This design was run with a modified .lib file in place of the original IHP SG13G2 PDK's. Gate delays, capacitances and power were changed (see the excerpt below), so these are not the results of the original IHP SG13G2. The PDK's .lef, .gds and wire RC files are unchanged.

==> src/rtl/multiplier_pkg.sv <==
// ----------------------------------------------------------------------------
// Module   : multiplier_pkg
// Brief    : State encodings shared with the restoring divisor, so STATE_OUT
//            decodes identically in waveforms of both blocks.
// Revision : 1.0 - initial release
// ----------------------------------------------------------------------------
`default_nettype none

package multiplier_pkg;

   localparam int c_STATE_W = 3;

   typedef enum logic [c_STATE_W-1:0] {
      ST_IDLE = 3'd0,
      ST_LOAD = 3'd1,
      ST_CALC = 3'd2,
      ST_DONE = 3'd3
   } state_t;

endpackage : multiplier_pkg

`default_nettype wire

==> src/rtl/multiplier_if.sv <==
// ----------------------------------------------------------------------------
// Module   : multiplier_if
// Brief    : Operand/result bundle of the shift-add multiplier. Carries the
//            err flag only when MULT_REMAINDER_CHECK_EN is defined.
// Revision : 1.0 - initial release
// ----------------------------------------------------------------------------
`default_nettype none

interface multiplier_if #(
   parameter int WIDTH = 4
);

   logic                                  en;
   logic [WIDTH-1:0]                      Q_IN;
   logic [WIDTH-1:0]                      B_IN;
   logic [WIDTH-1:0]                      R_IN;
   logic [2*WIDTH-1:0]                    P_OUT;
   logic                                  valid;
   logic                                  busy;
   logic [multiplier_pkg::c_STATE_W-1:0]  STATE_OUT;
   logic [WIDTH-1:0]                      COUNT_OUT;
`ifdef MULT_REMAINDER_CHECK_EN
   logic                                  err;

   modport master (
      output en, Q_IN, B_IN, R_IN,
      input  P_OUT, valid, busy, STATE_OUT, COUNT_OUT, err
   );

   modport slave (
      input  en, Q_IN, B_IN, R_IN,
      output P_OUT, valid, busy, STATE_OUT, COUNT_OUT, err
   );
`else
   modport master (
      output en, Q_IN, B_IN, R_IN,
      input  P_OUT, valid, busy, STATE_OUT, COUNT_OUT
   );

   modport slave (
      input  en, Q_IN, B_IN, R_IN,
      output P_OUT, valid, busy, STATE_OUT, COUNT_OUT
   );
`endif

endinterface : multiplier_if

`default_nettype wire

==> src/rtl/multiplier.sv <==
// ----------------------------------------------------------------------------
// Module   : multiplier
// Brief    : Sequential shift-add multiplier, P = Q*B + R over WIDTH CALC
//            cycles. Optional remainder sanity flag: MULT_REMAINDER_CHECK_EN.
// Revision : 1.0 - initial release
// ----------------------------------------------------------------------------
`default_nettype none

module multiplier
   import multiplier_pkg::*;
#(
   parameter int WIDTH = 4
) (
   input  wire logic   clk,
   input  wire logic   rst,
   multiplier_if.slave bus
);

   localparam logic [WIDTH-1:0] c_LAST = WIDTH'(WIDTH - 1);

   state_t               r_state;
   state_t               w_state_next;
   logic                 w_valid;
   logic                 w_busy;

   logic [2*WIDTH-1:0]   r_acc;
   logic [2*WIDTH-1:0]   r_p;
   logic [WIDTH-1:0]     r_q;
   logic [WIDTH-1:0]     r_b;
   logic [WIDTH-1:0]     r_count;

   logic [2*WIDTH-1:0]   w_addend;
   logic [2*WIDTH-1:0]   w_acc_next;
   logic                 w_last;

   assign w_last = (r_count == c_LAST);

   always_ff @(posedge clk or posedge rst) begin
      if (rst) begin
         r_state <= ST_IDLE;
      end else begin
         r_state <= w_state_next;
      end
   end

   always_comb begin
      w_state_next = r_state;
      w_valid      = 1'b0;
      w_busy       = 1'b0;
      case (r_state)
         ST_IDLE: begin
            // An X on en evaluates false here, so it never starts an operation.
            if (bus.en) begin
               w_state_next = ST_LOAD;
            end
         end
         ST_LOAD: begin
            w_busy       = 1'b1;
            w_state_next = ST_CALC;
         end
         ST_CALC: begin
            w_busy = 1'b1;
            if (w_last) begin
               w_state_next = ST_DONE;
            end
         end
         ST_DONE: begin
            w_valid      = 1'b1;
            w_state_next = ST_IDLE;
         end
         default: begin
            w_state_next = ST_IDLE;
         end
      endcase
   end

   // Every bit is visited even when Q or B is zero, keeping latency fixed.
   always_comb begin
      w_addend   = r_q[0] ? ({{WIDTH{1'b0}}, r_b} << r_count) : '0;
      w_acc_next = r_acc + w_addend;
   end

   always_ff @(posedge clk or posedge rst) begin
      if (rst) begin
         r_acc   <= '0;
         r_p     <= '0;
         r_q     <= '0;
         r_b     <= '0;
         r_count <= '0;
      end else begin
         case (r_state)
            ST_IDLE: begin
               if (bus.en) begin
                  r_q     <= bus.Q_IN;
                  r_b     <= bus.B_IN;
                  r_acc   <= {{WIDTH{1'b0}}, bus.R_IN};
                  r_count <= '0;
               end
            end
            ST_CALC: begin
               r_acc   <= w_acc_next;
               r_q     <= r_q >> 1;
               r_count <= r_count + 1'b1;
               if (w_last) begin
                  r_p <= w_acc_next;
               end
            end
            default: begin
            end
         endcase
      end
   end

`ifdef MULT_REMAINDER_CHECK_EN
   logic r_err;

   // Flags a triple no valid division could produce: B==0 or R>=B.
   always_ff @(posedge clk or posedge rst) begin
      if (rst) begin
         r_err <= 1'b0;
      end else if (r_state == ST_IDLE && bus.en) begin
         r_err <= (bus.B_IN == '0) || (bus.R_IN >= bus.B_IN);
      end
   end

   assign bus.err = r_err;
`endif

   assign bus.P_OUT     = r_p;
   assign bus.valid     = w_valid;
   assign bus.busy      = w_busy;
   assign bus.STATE_OUT = r_state;
   assign bus.COUNT_OUT = r_count;

endmodule : multiplier

`default_nettype wire

==> src/flat_wrapper.sv <==
// flat-port wrapper written by rule: the top's interface ports become plain ports
module multiplier_flat import multiplier_pkg::*;
#(
   parameter int WIDTH = 4
)
  (clk, rst, bus_en, bus_Q_IN, bus_B_IN, bus_R_IN, bus_P_OUT, bus_valid, bus_busy, bus_STATE_OUT, bus_COUNT_OUT);
  multiplier_if #(.WIDTH(WIDTH)) bus_i ();
  input  wire logic clk;
  input  wire logic rst;
  input wire logic [$bits(bus_i.en)-1:0] bus_en;
  input wire logic [$bits(bus_i.Q_IN)-1:0] bus_Q_IN;
  input wire logic [$bits(bus_i.B_IN)-1:0] bus_B_IN;
  input wire logic [$bits(bus_i.R_IN)-1:0] bus_R_IN;
  output wire logic [$bits(bus_i.P_OUT)-1:0] bus_P_OUT;
  output wire logic [$bits(bus_i.valid)-1:0] bus_valid;
  output wire logic [$bits(bus_i.busy)-1:0] bus_busy;
  output wire logic [$bits(bus_i.STATE_OUT)-1:0] bus_STATE_OUT;
  output wire logic [$bits(bus_i.COUNT_OUT)-1:0] bus_COUNT_OUT;
  assign bus_i.en = bus_en;
  assign bus_i.Q_IN = bus_Q_IN;
  assign bus_i.B_IN = bus_B_IN;
  assign bus_i.R_IN = bus_R_IN;
  assign bus_P_OUT = bus_i.P_OUT;
  assign bus_valid = bus_i.valid;
  assign bus_busy = bus_i.busy;
  assign bus_STATE_OUT = bus_i.STATE_OUT;
  assign bus_COUNT_OUT = bus_i.COUNT_OUT;
  multiplier #(.WIDTH(WIDTH)) u_core (.clk(clk), .rst(rst), .bus(bus_i));
endmodule
==> config.mk <==
export PLATFORM = ihp-sg13g2
export DESIGN_NAME = multiplier_flat
export DESIGN_NICKNAME = d
export VERILOG_FILES = /design/src/rtl/multiplier_pkg.sv /design/src/rtl/multiplier_if.sv /design/src/rtl/multiplier.sv /design/src/flat_wrapper.sv
export SDC_FILE = /design/constraint.sdc
export NUM_CORES = 1
export LEC_CHECK = 0
export ABC_AREA = 1
export BUFFER_PORTS_ARGS = -buffer_cell sg13g2_buf_2
export CORE_MARGIN = 20
export CORE_UTILIZATION = 50
export CTS_CLUSTER_DIAMETER = 80
export CTS_CLUSTER_SIZE = 7
export DETAILED_ROUTE_END_ITERATION = 12
export LIB_FILES = /design/modified/sg13g2_stdcell_typ_1p20V_25C.lib
export PLACE_DENSITY = 0.74
export RECOVER_POWER = 100
export SETUP_SLACK_MARGIN = 0.5
export SLEW_MARGIN = 0
export SYNTH_ARGS = -nofsm -noshare
export SYNTH_HDL_FRONTEND = slang
export SYNTH_SLANG_ARGS = --single-unit
==> constraint.sdc <==
create_clock -name clk -period 2.9 [get_ports clk]
set_input_delay 0.29 -clock clk [delete_from_list [all_inputs] [get_ports clk]]
set_output_delay 0.29 -clock clk [all_outputs]
set_load 0.01 [all_outputs]
==> ihp-sg13g2_excerpts/config.mk <==
# Excerpt of ihp-sg13g2/config.mk
# The design's config.mk overrides what is set with ?=.
export DONT_USE_CELLS += \
sg13g2_lgcp_1 \
sg13g2_sighold \
sg13g2_slgcp_1 \
sg13g2_dfrbp_2
export MIN_ROUTING_LAYER    ?= Metal2
export MAX_ROUTING_LAYER    ?= Metal5
==> ihp-sg13g2_excerpts/tech.lef <==
# Excerpt of ihp-sg13g2/lef/sg13g2_tech.lef
LAYER Metal1
  TYPE ROUTING ;
  DIRECTION HORIZONTAL ;
  PITCH 0.42 ;
  WIDTH 0.16 ;
END Metal1
LAYER Metal2
  TYPE ROUTING ;
  DIRECTION VERTICAL ;
  PITCH 0.48 ;
  WIDTH 0.20 ;
END Metal2
LAYER Metal3
  TYPE ROUTING ;
  DIRECTION HORIZONTAL ;
  PITCH 0.42 ;
  WIDTH 0.20 ;
END Metal3
LAYER Metal4
  TYPE ROUTING ;
  DIRECTION VERTICAL ;
  PITCH 0.48 ;
  WIDTH 0.20 ;
END Metal4
LAYER Metal5
  TYPE ROUTING ;
  DIRECTION HORIZONTAL ;
  PITCH 0.42 ;
  WIDTH 0.20 ;
END Metal5
# Excerpt of ihp-sg13g2/lef/sg13g2_stdcell.lef
SITE CoreSite
  CLASS CORE ;
  SIZE 0.48 BY 3.78 ;
END CoreSite
==> ihp-sg13g2_excerpts/setRC.tcl <==
# Excerpt of ihp-sg13g2/setRC.tcl
# kohm/um and pF/um, for estimates until the routed wires are extracted.
set_layer_rc -layer Metal2 -resistance 2.53519E-03 -capacitance 1.69121E-04
set_layer_rc -layer Metal3 -resistance 1.54329E-03 -capacitance 1.82832E-04
set_layer_rc -layer Metal4 -resistance 6.31424E-04 -capacitance 1.66454E-04
set_layer_rc -layer Metal5 -resistance 6.84051E-04 -capacitance 8.57431E-05
set_wire_rc -signal -resistance 2.07259E-03 -capacitance 1.73072E-04
set_wire_rc -clock -resistance 2.48603E-03 -capacitance 1.44812E-04
==> ihp-sg13g2_excerpts/modified/cells.lib <==
/* Modified .lib (not the original IHP SG13G2 values) */
/* An excerpt, not the whole library; the values are the modified ones that the flow read. Cells:
   for some kinds of gate, the type with the most instances after synthesis (run 1). It also covers
   part of the worst setup path after layout (run 1). Some of that path's arcs have their delay
   table, with only the index points near the path's slews and loads. Of an arc's conditions, only
   those that set its delay on the path are kept. The other tables are samples, cut to their first
   index points. Other cells, attributes and tables are omitted. */
/* /design/modified/sg13g2_stdcell_typ_1p20V_25C.lib (modified) */
library (sg13g2_stdcell_typ_1p20V_25C) {
  delay_model : table_lookup;
  capacitive_load_unit (1,pf);
  leakage_power_unit : "1pW";
  time_unit : "1ns";
  voltage_unit : "1V";
  nom_voltage : 1.2;
  power_lut_template (POWER_7x7ds1) {
    variable_1 : input_transition_time;
    variable_2 : total_output_net_capacitance;
  }
  lu_table_template (TIMING_DELAY_7x7ds1) {
    variable_1 : input_net_transition;
    variable_2 : total_output_net_capacitance;
  }
  power_lut_template (passive_POWER_7x1ds1) {
    variable_1 : input_transition_time;
  }
  cell (sg13g2_a21oi_1) {
    area : 9.072;
    cell_leakage_power : 133.938;
    pin (Y) {
      direction : "output";
      function : "!((A1*A2)+B1)";
      timing () {
        related_pin : "A1";
        timing_sense : negative_unate;
        timing_type : combinational;
        cell_rise (TIMING_DELAY_7x7ds1) {
          index_1 ("0.0186, 0.0966");
          index_2 ("0.001, 0.0234");
          values ( \
            "0.0637979, 0.243036", \
            "0.098801, 0.28718" \
          );
        }
      }
    }
    pin (A1) {
      direction : "input";
      capacitance : 0.0037674;
      rise_capacitance : 0.0037324;
      fall_capacitance : 0.0038024;
    }
    pin (A2) {
      direction : "input";
      capacitance : 0.00381186;
      rise_capacitance : 0.00386977;
      fall_capacitance : 0.00375395;
    }
    pin (B1) {
      direction : "input";
      capacitance : 0.00359786;
      rise_capacitance : 0.003686;
      fall_capacitance : 0.00350974;
    }
  }
  cell (sg13g2_and2_1) {
    area : 9.072;
    cell_leakage_power : 272.468;
    pin (X) {
      direction : "output";
      function : "(A*B)";
      timing () {
        related_pin : "A";
        timing_sense : positive_unate;
        timing_type : combinational;
        cell_rise (TIMING_DELAY_7x7ds1) {
          index_1 ("0.0186, 0.0966");
          index_2 ("0.001, 0.0234");
          values ( \
            "0.0716013, 0.145889", \
            "0.106366, 0.181705" \
          );
        }
      }
    }
    pin (A) {
      direction : "input";
      capacitance : 0.00312735;
      rise_capacitance : 0.00312958;
      fall_capacitance : 0.00312511;
    }
    pin (B) {
      direction : "input";
      capacitance : 0.00311943;
      rise_capacitance : 0.00318508;
      fall_capacitance : 0.00305377;
    }
  }
  cell (sg13g2_buf_1) {
    area : 7.2576;
    cell_leakage_power : 190.848;
    pin (X) {
      direction : "output";
      function : "A";
      timing () {
        related_pin : "A";
        timing_sense : positive_unate;
        timing_type : combinational;
        cell_rise (TIMING_DELAY_7x7ds1) {
          index_1 ("0.0186, 0.0966");
          index_2 ("0.001, 0.0234, 0.039");
          values ( \
            "0.0636172, 0.147603, 0.20338", \
            "0.106207, 0.191012, 0.24688" \
          );
        }
      }
    }
    pin (A) {
      direction : "input";
      capacitance : 0.00278397;
      rise_capacitance : 0.00282006;
      fall_capacitance : 0.00274788;
    }
  }
  cell (sg13g2_dfrbpq_1) {
    area : 48.9888;
    cell_leakage_power : 980.191;
    pin (Q) {
      direction : "output";
      function : "IQ";
      timing () {
        related_pin : "CLK";
        timing_sense : non_unate;
        timing_type : rising_edge;
        cell_fall (TIMING_DELAY_7x7ds1) {
          index_1 ("0.0186, 0.0966, 0.174");
          index_2 ("0.0234, 0.039");
          values ( \
            "0.365957, 0.426529", \
            "0.431993, 0.492805", \
            "0.476187, 0.536933" \
          );
        }
      }
    }
    pin (CLK) {
      direction : "input";
      capacitance : 0.00321283;
      rise_capacitance : 0.00344445;
      fall_capacitance : 0.00294261;
      internal_power () {
        rise_power (passive_POWER_7x1ds1) {
          index_1 ("0.0186, 0.0966, 0.174");
          values ( \
            "0.00927931, 0.00895482, 0.008977" \
          );
        }
      }
    }
    pin (D) {
      direction : "input";
      capacitance : 0.00164676;
      rise_capacitance : 0.00163505;
      fall_capacitance : 0.00165848;
    }
    pin (RESET_B) {
      direction : "input";
      capacitance : 0.00590053;
      rise_capacitance : 0.00591204;
      fall_capacitance : 0.00589092;
    }
    ff (IQ,IQN) {
      clear : "RESET_B'";
      clocked_on : "CLK";
      next_state : "D";
    }
  }
  cell (sg13g2_inv_1) {
    area : 5.4432;
    cell_leakage_power : 102.065;
    pin (Y) {
      direction : "output";
      function : "!(A)";
    }
    pin (A) {
      direction : "input";
      capacitance : 0.00243733;
      rise_capacitance : 0.00248132;
      fall_capacitance : 0.00239335;
    }
  }
  cell (sg13g2_inv_2) {
    area : 7.2576;
    pin (Y) {
      direction : "output";
      function : "!(A)";
      timing () {
        related_pin : "A";
        timing_sense : negative_unate;
        timing_type : combinational;
        cell_rise (TIMING_DELAY_7x7ds1) {
          index_1 ("0.0966, 0.174, 0.3294");
          index_2 ("0.001, 0.0468, 0.078");
          values ( \
            "0.0427526, 0.160929, 0.218055", \
            "0.0524847, 0.203333, 0.267315", \
            "0.0641024, 0.26935, 0.349956" \
          );
        }
      }
    }
    pin (A) {
      direction : "input";
      capacitance : 0.00482365;
      rise_capacitance : 0.00490994;
      fall_capacitance : 0.00473735;
    }
  }
  cell (sg13g2_mux2_1) {
    area : 18.144;
    cell_leakage_power : 384.289;
    pin (X) {
      direction : "output";
      function : "(!S*A0)+(S*A1)";
      timing () {
        related_pin : "A0";
        timing_sense : positive_unate;
        timing_type : combinational;
        cell_rise (TIMING_DELAY_7x7ds1) {
          index_1 ("0.0186, 0.0966");
          index_2 ("0.001, 0.0234, 0.039");
          values ( \
            "0.0777625, 0.147273, 0.190965", \
            "0.112718, 0.182556, 0.226343" \
          );
        }
      }
      internal_power () {
        related_pin : "S";
        rise_power (POWER_7x7ds1) {
          index_1 ("0.0186, 0.0966, 0.174");
          index_2 ("0.001, 0.0234, 0.039");
          values ( \
            "0.00943984, 0.00983566, 0.00986426", \
            "0.00934485, 0.0097206, 0.00978134", \
            "0.0093124, 0.00961452, 0.00967858" \
          );
        }
      }
    }
    pin (A0) {
      direction : "input";
      capacitance : 0.00291958;
      rise_capacitance : 0.00296416;
      fall_capacitance : 0.00287498;
    }
    pin (A1) {
      direction : "input";
      capacitance : 0.00302884;
      rise_capacitance : 0.00307325;
      fall_capacitance : 0.00298444;
    }
    pin (S) {
      direction : "input";
      capacitance : 0.00530283;
      rise_capacitance : 0.00535142;
      fall_capacitance : 0.00525423;
    }
  }
  cell (sg13g2_nand2_1) {
    area : 7.2576;
    cell_leakage_power : 152.742;
    pin (Y) {
      direction : "output";
      function : "!(A*B)";
      timing () {
        related_pin : "A";
        timing_sense : negative_unate;
        timing_type : combinational;
        cell_rise (TIMING_DELAY_7x7ds1) {
          index_1 ("0.0186, 0.0966");
          index_2 ("0.001, 0.0234");
          values ( \
            "0.0258985, 0.0990207", \
            "0.0498244, 0.147645" \
          );
        }
      }
      internal_power () {
        related_pin : "B";
        rise_power (POWER_7x7ds1) {
          index_1 ("0.0186, 0.0966, 0.174");
          index_2 ("0.001, 0.0234, 0.039");
          values ( \
            "0.00247441, 0.00266157, 0.00263026", \
            "0.0022809, 0.00248889, 0.00249548", \
            "0.00242848, 0.00241066, 0.00245773" \
          );
        }
      }
    }
    pin (A) {
      direction : "input";
      capacitance : 0.00320338;
      rise_capacitance : 0.00324968;
      fall_capacitance : 0.00315708;
    }
    pin (B) {
      direction : "input";
      capacitance : 0.00330571;
      rise_capacitance : 0.00343659;
      fall_capacitance : 0.00317482;
    }
  }
  cell (sg13g2_nand3_1) {
    area : 9.072;
    pin (Y) {
      direction : "output";
      function : "!(A*B*C)";
      timing () {
        related_pin : "B";
        timing_sense : negative_unate;
        timing_type : combinational;
        cell_fall (TIMING_DELAY_7x7ds1) {
          index_1 ("0.0966, 0.174");
          index_2 ("0.001, 0.0234");
          values ( \
            "0.090403, 0.254294", \
            "0.109938, 0.290257" \
          );
        }
      }
    }
    pin (A) {
      direction : "input";
      capacitance : 0.00319654;
      rise_capacitance : 0.00323647;
      fall_capacitance : 0.00315662;
    }
    pin (B) {
      direction : "input";
      capacitance : 0.00334053;
      rise_capacitance : 0.00345755;
      fall_capacitance : 0.00322352;
    }
    pin (C) {
      direction : "input";
      capacitance : 0.00330688;
      rise_capacitance : 0.00344128;
      fall_capacitance : 0.00317248;
    }
  }
  cell (sg13g2_nor2_1) {
    area : 7.2576;
    cell_leakage_power : 87.0697;
    pin (Y) {
      direction : "output";
      function : "!(A+B)";
    }
    pin (A) {
      direction : "input";
      capacitance : 0.00270621;
      rise_capacitance : 0.00268084;
      fall_capacitance : 0.00273157;
    }
    pin (B) {
      direction : "input";
      capacitance : 0.00259796;
      rise_capacitance : 0.00266357;
      fall_capacitance : 0.00253235;
    }
  }
  cell (sg13g2_nor3_1) {
    area : 9.072;
    pin (Y) {
      direction : "output";
      function : "!(A+B+C)";
      timing () {
        related_pin : "A";
        timing_sense : negative_unate;
        timing_type : combinational;
        cell_rise (TIMING_DELAY_7x7ds1) {
          index_1 ("0.0966, 0.174, 0.3294");
          index_2 ("0.001, 0.0234");
          values ( \
            "0.138159, 0.409028", \
            "0.159126, 0.438322", \
            "0.187149, 0.491427" \
          );
        }
      }
    }
    pin (A) {
      direction : "input";
      capacitance : 0.00267977;
      rise_capacitance : 0.00264342;
      fall_capacitance : 0.00271612;
    }
    pin (B) {
      direction : "input";
      capacitance : 0.00268981;
      rise_capacitance : 0.00268126;
      fall_capacitance : 0.00269837;
    }
    pin (C) {
      direction : "input";
      capacitance : 0.0025799;
      rise_capacitance : 0.0026488;
      fall_capacitance : 0.00251099;
    }
  }
  cell (sg13g2_o21ai_1) {
    area : 9.072;
    cell_leakage_power : 187.427;
    pin (Y) {
      direction : "output";
      function : "!((A1+A2)*B1)";
      timing () {
        related_pin : "A1";
        timing_sense : negative_unate;
        timing_type : combinational;
        cell_rise (TIMING_DELAY_7x7ds1) {
          index_1 ("0.0186, 0.0966, 0.174");
          index_2 ("0.001, 0.0234, 0.039");
          values ( \
            "0.0962518, 0.322023, 0.476617", \
            "0.137302, 0.368686, 0.523688", \
            "0.163993, 0.408622, 0.564191" \
          );
        }
      }
    }
    pin (A1) {
      direction : "input";
      capacitance : 0.00401214;
      rise_capacitance : 0.00412237;
      fall_capacitance : 0.00390191;
    }
    pin (A2) {
      direction : "input";
      capacitance : 0.00397531;
      rise_capacitance : 0.00419777;
      fall_capacitance : 0.00375286;
    }
    pin (B1) {
      direction : "input";
      capacitance : 0.00381946;
      rise_capacitance : 0.00392655;
      fall_capacitance : 0.00371237;
    }
  }
  cell (sg13g2_tielo) {
    area : 7.2576;
    cell_leakage_power : 114.539;
    pin (L_LO) {
      direction : "output";
      function : "0";
    }
  }
  cell (sg13g2_xor2_1) {
    area : 14.5152;
    cell_leakage_power : 264.288;
    pin (X) {
      direction : "output";
      function : "(A^B)";
      timing () {
        related_pin : "B";
        timing_sense : positive_unate;
        timing_type : combinational;
        when : "!A";
        cell_rise (TIMING_DELAY_7x7ds1) {
          index_1 ("0.0186, 0.0966");
          index_2 ("0.001, 0.0234, 0.039");
          values ( \
            "0.121271, 0.329422, 0.473392", \
            "0.172005, 0.383674, 0.528864" \
          );
        }
      }
    }
    pin (A) {
      direction : "input";
      capacitance : 0.00723904;
      rise_capacitance : 0.0073252;
      fall_capacitance : 0.00715287;
    }
    pin (B) {
      direction : "input";
      capacitance : 0.00647087;
      rise_capacitance : 0.00657313;
      fall_capacitance : 0.00636861;
    }
  }
}
The following results are with the modified .lib, not the original.
# Cells and area after synthesis (run 1), for the excerpt's cell types
[synth_cells_by_type] cell_type="nand2_1" count=55 area_um2=399.2
[synth_cells_by_type] cell_type="dfrbpq_1" count=30 area_um2=1469.7
[synth_cells_by_type] cell_type="nand3_1" count=18 area_um2=163.3
[synth_cells_by_type] cell_type="inv_1" count=18 area_um2=98.0
[synth_cells_by_type] cell_type="o21ai_1" count=14 area_um2=127.0
[synth_cells_by_type] cell_type="mux2_1" count=8 area_um2=145.2
[synth_cells_by_type] cell_type="xor2_1" count=6 area_um2=87.1
[synth_cells_by_type] cell_type="nor2_1" count=6 area_um2=43.5
[synth_cells_by_type] cell_type="a21oi_1" count=5 area_um2=45.4
[synth_cells_by_type] cell_type="buf_1" count=3 area_um2=21.8
[synth_cells_by_type] cell_type="and2_1" count=2 area_um2=18.1
[synth_cells_by_type] cell_type="nor3_1" count=2 area_um2=18.1
[synth_cells_by_type] cell_type="inv_2" count=2 area_um2=14.5
[synth_cells_by_type] cell_type="tielo" count=1 area_um2=7.3
[synth_cells_by_type] cell_type="types not in the excerpt (12)" count=32 area_um2=377.4
[synth_cells_by_type] cell_type="total" count=202 area_um2=3035.5

# Worst setup path after layout (run 1), arc by arc
# Extracted parasitics: loads include the wires, and delays are computed at the effective capacitance, not at the whole load.
[layout_launch] kind="register to register" launch_clock_arrival_ns=0.3064
[layout_arcs] cell_type="dfrbpq_1" arc="CLK -> Q" edges="rise -> fall" wire_delay_in_ns=0.0000 in_slew_ns=0.0487 output_load_pF=0.0318 arc_delay_ns=0.4238
[layout_arcs] cell_type="inv_2" arc="A -> Y" edges="fall -> rise" wire_delay_in_ns=0.0006 in_slew_ns=0.1802 output_load_pF=0.0276 arc_delay_ns=0.1416
[layout_arcs] cell_type="nand3_1" arc="B -> Y" edges="rise -> fall" wire_delay_in_ns=0.0002 in_slew_ns=0.1187 output_load_pF=0.0150 arc_delay_ns=0.2009
[layout_arcs] cell_type="nor3_1" arc="A -> Y" edges="fall -> rise" wire_delay_in_ns=0.0003 in_slew_ns=0.1698 output_load_pF=0.0133 arc_delay_ns=0.3113
[layout_arcs] cell_type="nand3_1" arc="C -> Y" edges="rise -> fall" wire_delay_in_ns=0.0001 in_slew_ns=0.2784 output_load_pF=0.0079 arc_delay_ns=0.1896
[layout_arcs] cell_type="nand2_1" arc="B -> Y" edges="fall -> rise" wire_delay_in_ns=0.0001 in_slew_ns=0.1217 output_load_pF=0.0070 arc_delay_ns=0.0916
[layout_arcs] cell_type="nand2_1" arc="A -> Y" edges="rise -> fall" wire_delay_in_ns=0.0000 in_slew_ns=0.0670 output_load_pF=0.0044 arc_delay_ns=0.0690
[layout_arcs] cell_type="nand2_1" arc="A -> Y" edges="fall -> rise" wire_delay_in_ns=0.0000 in_slew_ns=0.0510 output_load_pF=0.0117 arc_delay_ns=0.0756
[layout_arcs] cell_type="nand2_2" arc="A -> Y" edges="rise -> fall" wire_delay_in_ns=0.0001 in_slew_ns=0.0701 output_load_pF=0.0071 arc_delay_ns=0.0648
[layout_arcs] cell_type="nand2_2" arc="A -> Y" edges="fall -> rise" wire_delay_in_ns=0.0000 in_slew_ns=0.0474 output_load_pF=0.0144 arc_delay_ns=0.0561
[layout_arcs] cell_type="nand2_2" arc="A -> Y" edges="rise -> fall" wire_delay_in_ns=0.0001 in_slew_ns=0.0697 output_load_pF=0.0040 arc_delay_ns=0.0558
[layout_arcs] cell_type="nand2_1" arc="A -> Y" edges="fall -> rise" wire_delay_in_ns=0.0000 in_slew_ns=0.0580 output_load_pF=0.0153 arc_delay_ns=0.0925
[layout_arcs] cell_type="nand2_2" arc="A -> Y" edges="rise -> fall" wire_delay_in_ns=0.0001 in_slew_ns=0.0888 output_load_pF=0.0082 arc_delay_ns=0.0742
[layout_arcs] cell_type="nand2_2" arc="A -> Y" edges="fall -> rise" wire_delay_in_ns=0.0001 in_slew_ns=0.0718 output_load_pF=0.0109 arc_delay_ns=0.0581
[layout_arcs] cell_type="xor2_1" arc="B -> X" edges="rise -> rise" wire_delay_in_ns=0.0001 in_slew_ns=0.0556 output_load_pF=0.0082 arc_delay_ns=0.2132
[layout_arcs] cell_type="nand2_1" arc="A -> Y" edges="rise -> fall" wire_delay_in_ns=0.0000 in_slew_ns=0.1833 output_load_pF=0.0043 arc_delay_ns=0.0990
[layout_arcs] cell_type="nand2_1" arc="A -> Y" edges="fall -> rise" wire_delay_in_ns=0.0000 in_slew_ns=0.0720 output_load_pF=0.0040 arc_delay_ns=0.0542
[layout_capture] arrival_time_ns=2.5798 required_ns=2.9991 setup_slack_ns=0.4193

The following results are with the modified .lib, not the original.
==> flow_metrics.py, run 1 <==
metrics = {
    "run_status": {
        "status": "finished clean",
    },
    "floorplanning": {
        "dieHeight_um": 118,
        "std_cell_rows": 19,
        "initial_utilization_pct": 54.7,
        "dieWidth_um": 118,
        "taps": 0,
        "io_pins": 32,
        "die-area_um2": 13900,
        "fp.coreArea_um2": 5550,
    },
    "sta": {
        "rsz0062_at_grt": "no",
        "setup_viol": 0,
        "fin_setup_tns_ps": 0,
        "final.setup_skew_ps": 4.56,
        "finalCriticalPeriod_ps": 2480,
        "worst_pin_slew_ps": 508,
        "hold_viol_final": 0,
        "period_share_pct": 85.5,
        "slew_violations": 0,
        "slew_headroom_pct": 79.7,
        "hold_slack_ps": 215,
        "drv_fanout": 0,
        "fmax_mhz": 403,
    },
    "placed_design": {
        "gp_congestion": 0.498,
        "dp_hpwl_um": 4290,
        "placed_area_um2": 3350,
        "port-buffer-count": 30,
    },
    "job": {
        "max_cap_violations": 0,
    },
    "logic_synthesis": {
        "synth_most_common_cell": "nand2_1",
        "synth_common_cells": "nand2_1, dfrbpq_1, inv_1, nand3_1, o21ai_1",
        "postSynthAreaPerCell_um2": 15.0,
        "synthTopCellsByArea": "dfrbpq_1, nand2_1, nand3_1",
        "synth_cells": 202,
        "yosysTopAreaCell": "dfrbpq_1",
        "ys_warn_count": 1,
        "synth-main-ff-cell": "dfrbpq_1",
        "syn_area_um2": 3040,
        "ys_seq_area_share_pct": 48.4,
        "synth_nets": 217,
        "synth.top_cell.area_share_pct": 48.4,
        "ys_types": 26,
        "ys_seq_elements": 30,
    },
    "worst_setup_path": {
        "critPathKind": "reg -> reg",
        "worst_ep_required_time_ps": 3000,
        "critPathCaptureType": "register",
        "crit_path_start_kind": "register",
        "worstPathArrival_ps": 2580,
        "cp_max_fo": 6,
    },
    "clocking": {
        "cts_htree_levels": 3,
        "cts.path.max_buffers": 2,
        "cts-buffers-inserted": 9,
        "cts_tree": "done",
        "clk_latency_ps": 310,
        "ctsHoldBuffers": 0,
        "clock-sinks": 30,
        "root_buffer": "buf_4",
        "clk_pin_slew_worst_paths_ps": 50,
    },
    "route": {
        "num_vias": 1553,
        "wl_metal2_um": 2820,
        "routed.top_layer": "Metal4",
        "metal4WireLength_um": 330,
        "dr.pass1.iters": 4,
        "drt_iter0_markers": 104,
        "remaining_drc_errors": 0,
        "metal3_length_um": 2690,
        "totalWireLength_um": 5840,
        "final_antenna_net_count": 0,
        "wl_per_cell_um": 21.6,
        "avgViaCountPerCell": 5.73,
    },
    "grt": {
        "grt_max_degree": 9,
        "grt_overflow": 0,
        "global_route.usage.total_pct": 5.91,
        "grt_pass1_wl_um": 8840,
        "grt_pass1_vias": 1489,
        "antenna_found_initial": 0,
    },
    "final_layout": {
        "area_delta_synth_final_pct": 20.9,
        "fin_area_um2": 3670,
        "num-fill-cells": 303,
        "drive_above_1_share_pct": 18.1,
        "num-nets-final": 286,
        "diodes": 0,
    },
    "power_and_ir_drop": {
        "leakage_nw": 257,
        "power_w": 0.00195,
        "power_switching_share_pct": 35.8,
        "combPwrFrac_pct": 46.7,
        "clkPwrFrac_pct": 13.0,
        "switching_power_w": 0.000699,
        "pwr-share-seq_pct": 40.2,
        "pwr_density_cell_nw_per_um2": 531,
        "p_int_w": 0.00125,
        "vdd_drop_max_mv": 15.1,
    },
    "min_path": {
        "hp-class": "in -> reg",
    },
}
[cell families after synthesis]
logic type,after synthesis,share of synthesized area (%)
mux,8,4.78
xor+xnor,11,5.26
flops,30,48.4
compound gates,23,7.41
buf+inv,27,5.74
simple gates,102,28.2
other cells,1,0.239
[layer usage]
layer | GRT usage [%] | vias up
Metal1 | - | 814
Metal4 | 0.273 | 0
Metal3 | 10.1 | 47
Metal5 | 0 | -
Metal2 | 13.8 | 692
[stage by stage]
stage / cells / utilization, % / setup WS (ps)
2_1_floorplan: 202 / - / 769
3_3_place_gp: 238 / 60.4 / 457
3_5_place_dp: 238 / 60.4 / 467
4_1_cts: 250 / 63.3 / 514
5_1_grt: 271 / 66.1 / 252
6_report: 271 / 66.1 / 419
[worst max-delay path, cell delays in order (launching register included)]
cell and delay (ps):
dfrbpq_1 420, inv_2 140, nand3_1 200, nor3_1 310, nand3_1 190, nand2_1 90
nand2_1 70, nand2_1 80, nand2_2 60, nand2_2 60, nand2_2 60, nand2_1 90
nand2_2 70, nand2_2 60, xor2_1 210, nand2_1 100, nand2_1 50
[flip-flops by register name, indices dropped and copies added, names as in the netlist]
register              cells
u_core.bus.P_OUT          8
u_core.r_acc              8
u_core.bus.COUNT_OUT      4
u_core.r_b                4
u_core.r_q                4
u_core.bus.STATE_OUT      2
[area by class of cell]
class / instances / area [µm²] / area share [%]
timing repair buffer: 63 / 508 / 13.8
inverter: 22 / 142 / 3.86
clock buffer: 11 / 149 / 4.05
tie: 1 / 7.26 / 0.198
multi-input combinational: 144 / 1390 / 38.0
sequential: 30 / 1470 / 40.1
[repair_timing]
item / in CTS / in global routing
pin swaps: 1 / 8
endpoints found under the setup margin: 6 / 7
gates cloned: 0 / 0
resized for setup: 3 / 14
setup buffers: 1 / 21
[placed cells by master, fill, tap and decap left out, drive strengths merged]
master,count
a21o,4
a21oi,5
and2,2
and3,1
buf,74
dfrbpq,30
inv,22
mux2,8
nand2,63
nand2b,3
nand3,18
nand4,3
nor2,6
nor2b,1
nor3,4
nor4,1
o21ai,14
tielo,1
xnor2,5
xor2,6
[power by group through the flow]
stage	combinational (W)	sequential, W	clock (W)
finish	0.000912	0.000784	0.000254
global placement	0.000818	0.000791	0
CTS	0.000841	0.000789	0.000260
global route	0.00101	0.000801	0.000277
detailed placement	0.000828	0.000794	0
floorplan	0.000583	0.000793	0
[path summary, 6_finish.rpt]
check	end	depth (start not counted)	start	slack [ps]
max	u_core.r_acc[6]	16	u_core.bus.COUNT_OUT[1]	420
min	u_core.r_b[2]	2	bus_B_IN[2]	220
max reg2reg	u_core.r_acc[6]	16	u_core.bus.COUNT_OUT[1]	420
min reg2reg	u_core.bus.P_OUT[0]	1	u_core.bus.P_OUT[0]	500
max in group asynchronous	u_core.bus.P_OUT[0]	4	rst	1690
min in group asynchronous	u_core.bus.P_OUT[2]	2	rst	370
Power figures use the tool's default switching activity.
==> run 2: changes to the inputs <==
--- a/config.mk
+++ b/config.mk
@@ -7,7 +7,6 @@
 export LEC_CHECK = 0
 export ABC_AREA = 1
 export BUFFER_PORTS_ARGS = -buffer_cell sg13g2_buf_2
-export CORE_MARGIN = 20
 export CORE_UTILIZATION = 50
 export CTS_CLUSTER_DIAMETER = 80
 export CTS_CLUSTER_SIZE = 7
The following results are with the modified .lib, not the original.
==> run 2 against run 1 <==
- power fell by 2.5%
- cell count shrank 2.6%
- wire length shrank 5.7%
- setup slack better by 39 ps
- sequential power about the same
- largest power group unchanged
==> flow_metrics.py, run 2 (synthesized netlist as in run 1, its figures left out) <==
metrics = {
    "floorplanning": {
        "taps": 0,
        "std_cell_rows": 20,
        "dieHeight_um": 113,
        "die-area_um2": 12700,
        "io_pins": 32,
        "fp.coreArea_um2": 5840,
        "initial_utilization_pct": 52.0,
        "dieWidth_um": 113,
    },
    "worst_setup_path": {
        "worst_ep_required_time_ps": 3000,
        "critPathCaptureType": "register",
        "crit_top_cell": "nand2_1",
        "critPathMaxStageDelay_ps": 380,
        "cp_top_family": "simple AND/OR/NAND/NOR gates",
        "critPathKind": "reg -> reg",
        "crit_path_start_kind": "register",
        "path_cells": "buf_1, nand2_1, nand2_1, nand3_1, nand2_1, nand3_1, nand2_1, nand2_2, nand2_2, nand2_1, nand2_2, nand2_1, nand2_1, nand2_2, nand2_2, xor2_1, nand2_1, nand2_1",
        "cp_max_fo": 6,
        "path_buf_inv": 1,
        "critPathSlowestCell": "dfrbpq_1",
        "worstPathArrival_ps": 2540,
    },
    "final_layout": {
        "mostFrequentLayoutCells": "nand2_1, buf_1, dfrbpq_1",
        "num-nets-final": 279,
        "num-fill-cells": 330,
        "area_delta_synth_final_pct": 18.8,
        "diodes": 0,
        "drive_above_1_share_pct": 19.3,
        "final_common_cell": "nand2_1",
        "stdcell_count": 264,
    },
    "grt": {
        "antenna_found_initial": 0,
        "grt_overflow": 0,
        "grt_pass1_wl_um": 8880,
        "global_route.usage.total_pct": 6.42,
        "grt_pass1_vias": 1531,
        "grt_max_degree": 9,
    },
    "sta": {
        "fin_ws_ps": 459,
        "slew_headroom_pct": 81.8,
        "final.setup_skew_ps": 6.19,
        "hold_viol_final": 0,
        "period_share_pct": 84.2,
        "fin_setup_tns_ps": 0,
        "slew_violations": 0,
        "worst_pin_slew_ps": 457,
        "drv_fanout": 0,
        "setup_viol": 0,
        "finalCriticalPeriod_ps": 2440,
        "rsz0062_at_grt": "no",
        "fmax_mhz": 410,
    },
    "route": {
        "avgViaCountPerCell": 5.54,
        "drt_iter0_markers": 98,
        "remaining_drc_errors": 0,
        "num_vias": 1462,
        "wl_per_cell_um": 20.9,
        "final_antenna_net_count": 0,
        "dr.pass1.iters": 4,
        "totalWireLength_um": 5510,
    },
    "placed_design": {
        "place_inst": 237,
        "port-buffer-count": 30,
        "dp_hpwl_um": 4160,
        "gp_congestion": 0.474,
        "post-place-ws_ps": 398,
    },
    "power_and_ir_drop": {
        "leakage_nw": 295,
        "vdd_drop_max_mv": 5.74,
        "pwr_density_cell_nw_per_um2": 527,
    },
    "run_status": {
        "status": "finished clean",
    },
    "clocking": {
        "cts_htree_levels": 3,
        "clk_pin_slew_worst_paths_ps": 50,
        "root_buffer": "buf_4",
        "clock-sinks": 30,
        "cts.path.max_buffers": 2,
        "cts-buffers-inserted": 9,
        "cts_tree": "done",
        "clk_latency_ps": 310,
    },
    "min_path": {
        "hp-class": "in -> reg",
    },
    "job": {
        "max_cap_violations": 0,
    },
}
## run 2: cell types whose count changed in the layout (fill, tap and decap cells not counted), sizes merged
cell / before / now
buf: 74 / 67
## run 2: final timing paths
kind	from	endpoint	slack, ps	cells past startpoint
setup / recovery	u_core.bus.COUNT_OUT[0]	u_core.r_acc[6]	460	18
setup reg to reg	u_core.bus.COUNT_OUT[0]	u_core.r_acc[6]	460	18
hold / removal	bus_B_IN[2]	u_core.r_b[2]	210	2
hold reg to reg	u_core.bus.P_OUT[6]	u_core.bus.P_OUT[6]	500	2
min in group asynchronous	rst	u_core.bus.P_OUT[1]	530	2
max in group asynchronous	rst	u_core.bus.STATE_OUT[0]	1590	4
## run 2: layout make-up
| class | instances | area [µm²] | area share (%) |
|---|---|---|---|
| repair buffers | 56 | 439 | 12.2 |
| tie cells | 1 | 7.26 | 0.201 |
| multi-input cells | 144 | 1400 | 38.8 |
| flip-flops and latches | 30 | 1480 | 40.9 |
| inverters | 22 | 136 | 3.77 |
| clock buffers | 11 | 149 | 4.12 |
## run 2: per-layer routing
layer	vias to the layer above	track usage (%)	wire [µm]
Metal5	-	0	11
Metal1	800	-	-
Metal4	2	0.152	121
Metal2	641	15.7	2910
Metal3	19	10.4	2470
## run 2: stage by stage
stage	total power, W	hold slack [ps]	utilization (%)	cell area (µm²)
finish	0.00190	213	61.7	3610
global route	0.00204	194	61.7	3610
CTS	0.00188	198	60.3	3520
detailed placement	0.00161	477	57.2	3340
global placement	0.00159	469	57.2	3340
floorplan	0.00138	451	-	3040
## run 2: repair_timing
action                                  4_1_cts  5_1_grt
pin swaps                                     3       12
hold buffers                                  0        0
endpoints found under the setup margin        6        7
gates resized for setup                       3       15
cloned                                        0        0
setup buffers                                 4       12
## run 2: where the power goes
part	internal (W)	total (W)	switching, W
Clock	0.000147	0.000252	0.000105
Combinational	0.000383	0.000863	0.000480
Sequential	0.000695	0.000785	0.0000904
